## src/rtl/seg_scan_pkg.sv

```systemverilog
// Shared constants and helpers for the 7-segment scan controller.
package seg_scan_pkg;

    localparam int unsigned DIGIT_W    = 4;
    localparam int unsigned MAX_DIGITS = 8;

    // All cathodes off (active-low); slice down to the configured digit count.
    localparam logic [MAX_DIGITS-1:0] CAT_OFF = '1;

    localparam logic [DIGIT_W-1:0] BCD_MAX = 4'd9;

    // Codes 10..15 are not displayable digits and force the decoder dark.
    function automatic logic bcd_valid(input logic [DIGIT_W-1:0] code);
        return code <= BCD_MAX;
    endfunction

endpackage

```

## src/rtl/seg_scan_tick.sv

```systemverilog
// Slot prescaler: counts 0..DIV-1 while enabled, holds otherwise.
// Exposes the next-state count so the parent can register outputs in step with it.
module seg_scan_tick #(
    parameter int unsigned DIV = 1000,
    parameter int unsigned PW  = 10
) (
    input  logic          clk,
    input  logic          rst,
    input  logic          en,
    output logic [PW-1:0] presc,
    output logic          slot_wrap
);

    logic [PW-1:0] presc_q;

    assign slot_wrap = en && (presc_q == PW'(DIV - 1));

    // Next prescaler value: wrap at end of slot, hold while disabled.
    always_comb begin
        presc = presc_q;
        if (slot_wrap) begin
            presc = '0;
        end else if (en) begin
            presc = presc_q + PW'(1);
        end
    end

    // Prescaler state register.
    always_ff @(posedge clk) begin
        if (rst) begin
            presc_q <= '0;
        end else begin
            presc_q <= presc;
        end
    end

endmodule

```

## src/rtl/seg_scan_mux.sv

```systemverilog
// Time-multiplexed 7-segment scan controller.
// Data is double-buffered (pend -> shadow) and swapped only at frame wrap to avoid tearing.
// Optional leading-zero blanking is enabled by defining SEG_LZB_EN.
module seg_scan_mux
    import seg_scan_pkg::*;
#(
    parameter int unsigned DIGITS    = 8,
    parameter int unsigned DIV       = 1000,
    parameter int unsigned BLANK_CYC = 16
) (
    input  logic                        clk,
    input  logic                        rst,
    input  logic                        en,
    input  logic                        load,
    input  logic [DIGIT_W*DIGITS-1:0]   bcd_in,
    input  logic [DIGITS-1:0]           dp_in,
    output logic [DIGIT_W-1:0]          bcd_out,
    output logic                        dp_out,
    output logic                        blank,
    output logic [DIGITS-1:0]           cat,
    output logic                        frame_done
);

    localparam int unsigned PW = (DIV > 1) ? $clog2(DIV) : 1;
    localparam int unsigned IW = $clog2(DIGITS);
    localparam int unsigned BW = DIGIT_W * DIGITS;

    logic [PW-1:0]       presc_next;
    logic                slot_wrap;
    logic                frame_wrap;
    logic [IW-1:0]       idx_q, idx_d;
    logic [BW-1:0]       shadow_q, shadow_d, pend_q, pend_d;
    logic [DIGITS-1:0]   shadow_dp_q, shadow_dp_d, pend_dp_q, pend_dp_d;
    logic                pend_v_q, pend_v_d;
    logic [DIGIT_W-1:0]  digit;
    logic                digit_dp;
    logic                dark;
    logic                suppress;
    logic [DIGITS-1:0]   cat_d;

    seg_scan_tick #(
        .DIV (DIV),
        .PW  (PW)
    ) u_tick (
        .clk       (clk),
        .rst       (rst),
        .en        (en),
        .presc     (presc_next),
        .slot_wrap (slot_wrap)
    );

    // Digit index advances once per slot; wrapping past the last digit ends the frame.
    always_comb begin
        idx_d      = idx_q;
        frame_wrap = 1'b0;
        if (slot_wrap) begin
            if (idx_q == IW'(DIGITS - 1)) begin
                idx_d      = '0;
                frame_wrap = 1'b1;
            end else begin
                idx_d = idx_q + IW'(1);
            end
        end
    end

    // Pending/shadow buffers: a load on the wrap edge bypasses pend straight into shadow.
    always_comb begin
        shadow_d    = shadow_q;
        shadow_dp_d = shadow_dp_q;
        pend_d      = pend_q;
        pend_dp_d   = pend_dp_q;
        pend_v_d    = pend_v_q;
        if (frame_wrap) begin
            pend_v_d = 1'b0;
            if (load) begin
                shadow_d    = bcd_in;
                shadow_dp_d = dp_in;
            end else if (pend_v_q) begin
                shadow_d    = pend_q;
                shadow_dp_d = pend_dp_q;
            end
        end else if (load) begin
            pend_d    = bcd_in;
            pend_dp_d = dp_in;
            pend_v_d  = 1'b1;
        end
    end

`ifdef SEG_LZB_EN
    logic [DIGITS-1:0] lz;

    // Leading-zero run from the MSD down; digit 0 is never suppressed.
    always_comb begin
        logic run;
        lz  = '0;
        run = 1'b1;
        for (int i = DIGITS - 1; i > 0; i--) begin
            run   = run && (shadow_d[i*DIGIT_W +: DIGIT_W] == '0) && !shadow_dp_d[i];
            lz[i] = run;
        end
    end
`endif

    // Output decode from next-state counters so registered outputs track the counter edge.
    always_comb begin
        digit    = '0;
        digit_dp = 1'b0;
        suppress = 1'b0;
        dark     = !en || (32'(presc_next) < BLANK_CYC);
        cat_d    = CAT_OFF[DIGITS-1:0];
        for (int i = 0; i < DIGITS; i++) begin
            if (idx_d == IW'(i)) begin
                digit    = shadow_d[i*DIGIT_W +: DIGIT_W];
                digit_dp = shadow_dp_d[i];
`ifdef SEG_LZB_EN
                suppress = lz[i];
`endif
                cat_d[i] = dark;
            end
        end
    end

    // Counter and buffer state.
    always_ff @(posedge clk) begin
        if (rst) begin
            idx_q       <= '0;
            shadow_q    <= '0;
            shadow_dp_q <= '0;
            pend_q      <= '0;
            pend_dp_q   <= '0;
            pend_v_q    <= 1'b0;
        end else begin
            idx_q       <= idx_d;
            shadow_q    <= shadow_d;
            shadow_dp_q <= shadow_dp_d;
            pend_q      <= pend_d;
            pend_dp_q   <= pend_dp_d;
            pend_v_q    <= pend_v_d;
        end
    end

    // Registered display outputs.
    always_ff @(posedge clk) begin
        if (rst) begin
            cat        <= CAT_OFF[DIGITS-1:0];
            bcd_out    <= '0;
            dp_out     <= 1'b0;
            blank      <= 1'b1;
            frame_done <= 1'b0;
        end else begin
            cat        <= cat_d;
            bcd_out    <= digit;
            dp_out     <= digit_dp;
            blank      <= dark || !bcd_valid(digit) || suppress;
            frame_done <= frame_wrap;
        end
    end

endmodule

```

## config.mk

```make
export PLATFORM = ihp-sg13g2
export DESIGN_NAME = seg_scan_mux
export DESIGN_NICKNAME = d
export VERILOG_FILES = /design/src/rtl/seg_scan_pkg.sv /design/src/rtl/seg_scan_tick.sv /design/src/rtl/seg_scan_mux.sv
export SDC_FILE = /design/constraint.sdc
export NUM_CORES = 1
export LEC_CHECK = 0
export BUFFER_PORTS_ARGS = -buffer_cell sg13g2_buf_2
export CORE_AREA = 18 18 218 221
export CTS_BUF_LIST = sg13g2_buf_2
export DETAILED_ROUTE_END_ITERATION = 10
export DIE_AREA = 0 0 236 239
export HOLD_SLACK_MARGIN = 0.06
export SLEW_MARGIN = 20
export SYNTH_ARGS = -nofsm -noshare
export SYNTH_HDL_FRONTEND = slang
export SYNTH_SLANG_ARGS = --single-unit
export TNS_END_PERCENT = 20
```

## constraint.sdc

```tcl
create_clock -name clk -period 2.1 [get_ports clk]
set_input_delay 0.21 -clock clk [delete_from_list [all_inputs] [get_ports clk]]
set_output_delay 0.21 -clock clk [all_outputs]
set_load 0.05 [all_outputs]
```

==> flow_summary.toml, run 1 <==
[drt]
metal2_length_mm = 13.2
wl_per_cell_um = 26.0
dr.pass1.iters = 4
routed-wl-metal4_mm = 1.04
drc = 0
wl_mm = 25.6
vias_per_cell = 5.92
wl_metal3_mm = 11.3
dr.first_iter.drc_count = 340
num_vias = 5816
ant_nets = 0

[cells_and_area]
final_cells = 983
nets = 1026
antenna_cells = 0
final_common_cell = "nand2_1"
fillCellCount = 2689
multiInputGateArea_um2 = 4950
final_cell_mix = "134 x nand2_1, 109 x dfrbpq_1, 109 x tiehi"
drive_above_1_share = 0.108
final_util = 0.333
syn_to_final_growth_pct = 20.2
register_area_um2 = 5340

[synthesis]
synth-seq-cells = 109
syn_area_per_cell_um2 = 15.3
syn_area_um2 = 11100
synth.distinct_cells = 32
ys_seq_area_frac = 0.482
netlist_instances = 725
synth_ff_type = "dfrbpq_1"
yosys_warnings = 1

[global_route]
gr-total-overflow = 0
antenna_found_initial = 0
grt_max_degree = 17
grt_pass1_wl_mm = 39.5
first_global_vias = 5860
grt_usage = 0.0604

[critical_path]
worstPathCellList = "nand4_1, buf_2, buf_1, nor4_1, buf_1, buf_1, nor3_1, nand3_1, nand4_1, nor4_1, a22oi_1"
timing_worst_setup_path_type = "reg2reg"
cp_data_required_time_ns = 2.36
path_delay_family = "simple AND/OR/NAND/NOR gates"
path_buf_inv = 4
crit_path_frequent_cell = "buf_1"
slowest_stage = "nor4_1"
critPathMaxFanout = 5
reg2reg_from = "u_tick.presc_q[5]$_SDFF_PP0_"
setup.worst_path.start = "u_tick.presc_q[5]$_SDFF_PP0_"
critPathMaxStageDelay_ns = 0.24
startpoint_type = "flop"
end_kind = "flop"
cp.arrival_ns = 2.21

[sta]
tightest_slew_ns = 0.303
min_period_ns = 1.95
setup-tns-final_ns = 0
drv_slew = 0
fin_ws_ns = 0.150
skew_ns = 0.0175
period_share = 0.929
drv_fanout = 1
maxClockFrequency_mhz = 513
slew_headroom = 0.879
setup_viol = 0
finalHoldViolations = 0

[clock_network]
clock-sinks = 109
cts_root_buffer = "buf_2"
numCtsBuffers = 17
cts_buffer_depth = 2
path_clk_slew_ns = 0.10
h-tree-depth = 4
clk_latency_ns = 0.38
cts_tree = "built"

[floorplan]
chipHeight_um = 239
rows = 53
nWellTaps = 0
die_area_um2 = 56400
coreArea_um2 = 40000
start_util = 0.277
die_x_um = 236
io_pins = 59

[placement]
dp_slack_ns = 0.0961
io_buffers = 58
gp_congestion = 0.472
place_inst = 918
dp.final_hpwl_mm = 20.7

[power_and_ir_drop]
ir_drop_mv = 4.86
p_leak_uw = 1.71
powerDensity_nw_per_um2 = 274

[run]
cap_violations = 0

[hold_path]
hp-start = "en"
hold_class = "in2reg"

[run_status]
violations = "max-fanout violations"
status = "finished with violations"
## kinds of logic after synthesis
family	share of synthesized area
other cells	0.000655
mux	0.00328
simple gates	0.273
compound gates	0.156
xor+xnor	0.0144
flops	0.482
buf+inv	0.0705
## per-stage QoR
stage | total power [µW] | cell area [µm²] | hold WS, ns
5_1_grt | 3760 | 13300 | 0.0718
6_report | 3640 | 13300 | 0.120
3_3_place_gp | 3050 | 12400 | 0.285
2_1_floorplan | 2970 | 11900 | 0.276
4_1_cts | 3670 | 13300 | 0.0808
3_5_place_dp | 3050 | 12400 | 0.294
## final timing paths
check | endpoint | slack (ns) | depth (start not counted)
worst max-delay path | blank$_SDFF_PP1_ | 0.15 | 11
worst min-delay path | u_tick.presc_q[1]$_SDFFE_PP0P_ | 0.12 | 4
worst max register to register | blank$_SDFF_PP1_ | 0.15 | 11
worst min register to register | pend_q[5]$_SDFFE_PP0P_ | 0.32 | 2
## registers in the layout (all words and copies together), names as in the netlist, 3 cells and up
name / flops
bcd_out: 4
pend_dp_q: 8
idx_q: 3
pend_q: 32
cat: 8
u_tick.presc_q: 10
shadow_dp_q: 8
shadow_q: 32
## cell type report
type / count / area share
clock inverter: 3 / 0.00123
sequential: 109 / 0.401
multi-input combinational: 537 / 0.372
inverter: 14 / 0.00573
timing repair buffer: 194 / 0.149
tie: 109 / 0.0594
clock buffer: 17 / 0.0116
## report_power, final
| group | total, µW | switching, µW | internal, µW |
|---|---|---|---|
| registers | 2810 | 18.7 | 2790 |
| clock network | 604 | 438 | 164 |
| logic | 225 | 125 | 99.5 |
## synthesized netlist by cell type, drive strengths merged, types with 10 or more instances
cell    number  area (µm²)
a21oi       67         608
a221oi      10         145
a22oi       54         586
and2        14         127
buf         64         704
dfrbpq     109        5340
inv         14        76.2
nand2      137        1010
nand3       51         463
nand4       27         294
nor2        48         359
nor2b       35         318
nor3        15         143
o21ai       37         336
## worst min-delay path, stage by stage
cell	delay, ns
buf_2	0.08
nand2_1	0.05
xor2_1	0.08
nor2_1	0.04
## timing repair
item | CTS | global route
setup buffers | 0 | 3
setup endpoints to repair | 0 | 4
endpoints found under the hold margin | 43 | 0
gates resized for setup | 0 | 2
hold buffers | 42 | 0
## metal layers
layer   track usage  share of wire  up-vias
Metal2        0.148           0.52     2635
Metal1            -              -     3017
Metal5            0              0        -
Metal3       0.0981           0.44      164
Metal4            0          0.041        0
(Power assumes the default switching activity.)
==> run 2, diff against run 1 <==
Settings changed: ABC_AREA from default to 1, CORE_AREA 18 18 218 221 to 18 18 212 215, DIE_AREA 0 0 236 239 to 0 0 230 233.
==> run 2 against run 1 <==
  * The flow still finishes with violations (max-fanout violations)
  * Hold slack gained 0.036 ns
  * Worst setup slack gained 0.13 ns
  * Global-route usage shrank 0.61 points
  * Non-clock buffer count shrank 31
  * Register-to-register slack gained 0.13 ns
  * Cell area shrank 4.7%
  * Sequential share of layout area grew 2.0 points
  * Synthesized area shrank 5.9%
  * Combinational power grew 16%
  * Synthesized cell count grew 1.4%
  * Power grew 1.2%
  * Die area shrank 5.0%
==> flow_summary.toml, run 2 <==
[cells_and_area]
final_common_cell = "inv_1"
final_cells = 984
drive_above_1_share = 0.107
fillCellCount = 2499
multiInputGateArea_um2 = 4100
register_area_um2 = 5340
final_util = 0.340
final_cell_mix = "120 x inv_1, 112 x nand2_1, 109 x dfrbpq_1, 109 x tiehi, 94 x nor2_1"
syn_to_final_growth_pct = 21.8
antenna_cells = 0
nets = 1027
reg_top3 = "pend_q x32, shadow_q x32, u_tick.presc_q x10"

[drt]
num_vias = 5090
routed-wl-metal4_um = 477
wl_metal3_mm = 9.52
wl_per_cell_um = 21.5
vias_per_cell = 5.17
dr.first_iter.drc_count = 196
ant_nets = 0
dr.pass1.iters = 4
wl_mm = 21.2
metal2_length_mm = 11.2
drc = 0

[critical_path]
cp_data_required_time_ns = 2.34
path_delay_family = "simple AND/OR/NAND/NOR gates"
timing_worst_setup_path_type = "reg2reg"
worstPathCellList = "nand3_1, nor2_2, nand3_1, nor2b_1, a21oi_1, nor3_1, nor4_1, nor3_2, buf_1, nand2_1"
startpoint_type = "flop"
path_buf_inv = 1
crit_path_frequent_cell = "nand3_1"
critPathMaxStageDelay_ns = 0.23
slowest_stage = "dfrbpq_1"
cp.arrival_ns = 2.05
critPathMaxFanout = 7
end_kind = "flop"

[placement]
io_buffers = 58
place_inst = 925
dp.final_hpwl_mm = 16.9
gp_congestion = 0.460
dp_slack_ns = 0.325

[sta]
fin_ws_ns = 0.282
rsz0062_at_grt = "no"
tightest_slew_ns = 0.366
setup_viol = 0
slew_headroom = 0.854
skew_ns = 0.0206
min_period_ns = 1.82
maxClockFrequency_mhz = 550
drv_slew = 0
period_share = 0.866
setup-tns-final_ns = 0
drv_fanout = 1
finalHoldViolations = 0

[run_status]
status = "finished with violations"
violations = "max-fanout violations"

[synthesis]
synthTopCellsByCount = "117 x inv_1, 112 x nand2_1, 109 x dfrbpq_1, 94 x nor2_1, 65 x a21oi_1"
ys_seq_area_frac = 0.513
syn_area_per_cell_um2 = 14.2
synth.most_common_cell = "inv_1"
synth-seq-cells = 109
yosys_warnings = 1
syn_area_um2 = 10400
synth_top_area_share = 0.513
synth_ff_type = "dfrbpq_1"
synth_top_cell_by_area = "dfrbpq_1"
synth_area_leaders = "dfrbpq_1 51%, nand2_1 7.8%, nor2_1 6.5%"
netlist_instances = 735
synth.distinct_cells = 25

[floorplan]
nWellTaps = 0
io_pins = 59
rows = 51
start_util = 0.279
die_x_um = 230
die_area_um2 = 53600
coreArea_um2 = 37300
chipHeight_um = 233

[global_route]
antenna_found_initial = 0
grt_pass1_wl_mm = 33.8
gr-total-overflow = 0
grt_usage = 0.0543
first_global_vias = 5316
grt_max_degree = 17

[clock_network]
h-tree-depth = 4
cts_buffer_depth = 2
cts_root_buffer = "buf_2"
clock-sinks = 109
holdBufCountCts = 39
path_clk_slew_ns = 0.09
cts_tree = "built"
numCtsBuffers = 17
clk_latency_ns = 0.38
postCtsResizedCells = 0
postCtsSetupBuffers = 0

[hold_path]
hold_class = "in2reg"

[power_and_ir_drop]
p_leak_uw = 1.58
ir_drop_mv = 2.89
powerDensity_nw_per_um2 = 290

[run]
cap_violations = 0
-- run 2: cell count changes in the layout (fill, tap and decap cells not counted), sizes merged, moves of 5 or more --
cell	delta
o21ai	+20
nand4	-23
inv	+103
nor2	+50
nand2	-12
nand2b	+13
a22oi	-27
a221oi	+6
nor2b	-30
nand3	-37
xor2	-5
nor4	-6
buf	-28
-- run 2: final timing paths --
path | startpoint | endpoint | slack, ns | cells past startpoint
setup reg to reg | u_tick.presc_q[1]$_SDFFE_PP0P_ | cat[6]$_SDFF_PP1_ | 0.28 | 10
setup / recovery | u_tick.presc_q[1]$_SDFFE_PP0P_ | cat[6]$_SDFF_PP1_ | 0.28 | 10
hold reg to reg | pend_q[28]$_SDFFE_PP0P_ | pend_q[28]$_SDFFE_PP0P_ | 0.30 | 2
hold / removal | bcd_in[20] | pend_q[20]$_SDFFE_PP0P_ | 0.16 | 4
-- run 2: logic make-up (layout without fill, tap and decap cells) --
family | count (synthesis) | count (layout) | share of synthesized area
flip-flops | 109 | 109 | 0.513
AO/OA/AOI/OAI | 165 | 165 | 0.157
other | 1 | 109 | 0.000697
buffers and inverters | 159 | 300 | 0.0930
XOR/XNOR | 2 | 2 | 0.00279
AND/OR/NAND/NOR | 299 | 299 | 0.234
-- run 2: report_power, final --
| part | switching (µW) | internal, µW | total (µW) |
|---|---|---|---|
| Sequential | 11.7 | 2800 | 2810 |
| Combinational | 152 | 110 | 262 |
| Clock | 444 | 164 | 609 |
| Total | 608 | 3080 | 3690 |
-- run 2: through the flow --
stage               power (µW)  hold WS (ns)  area (µm²)
floorplan                 3010         0.267       11200
global placement          3090         0.278       11900
detailed placement        3100         0.280       11900
CTS                       3710         0.122       12700
global route              3810         0.120       12700
finish                    3690         0.156       12700
-- run 2: cell type report --
class,instances,share of cell area
Clock buffer,17,0.0122
Clock inverter,3,0.00129
Inverter,117,0.0502
Tie cell,109,0.0623
Timing Repair Buffer,163,0.130
Multi-Input combinational cell,466,0.323
Sequential cell,109,0.421
-- run 2: tightest hold or removal path, cell delays in order --
cell and delay (ns):
buf_2 0.06, nand2b_1 0.08, o21ai_1 0.07, a21oi_1 0.04
-- run 2: routing by layer --
| layer | share of wire | GRT usage |
|---|---|---|
| Metal2 | 0.53 | 0.130 |
| Metal3 | 0.45 | 0.0903 |
| Metal4 | 0.023 | 0 |
| Metal5 | 0 | 0 |
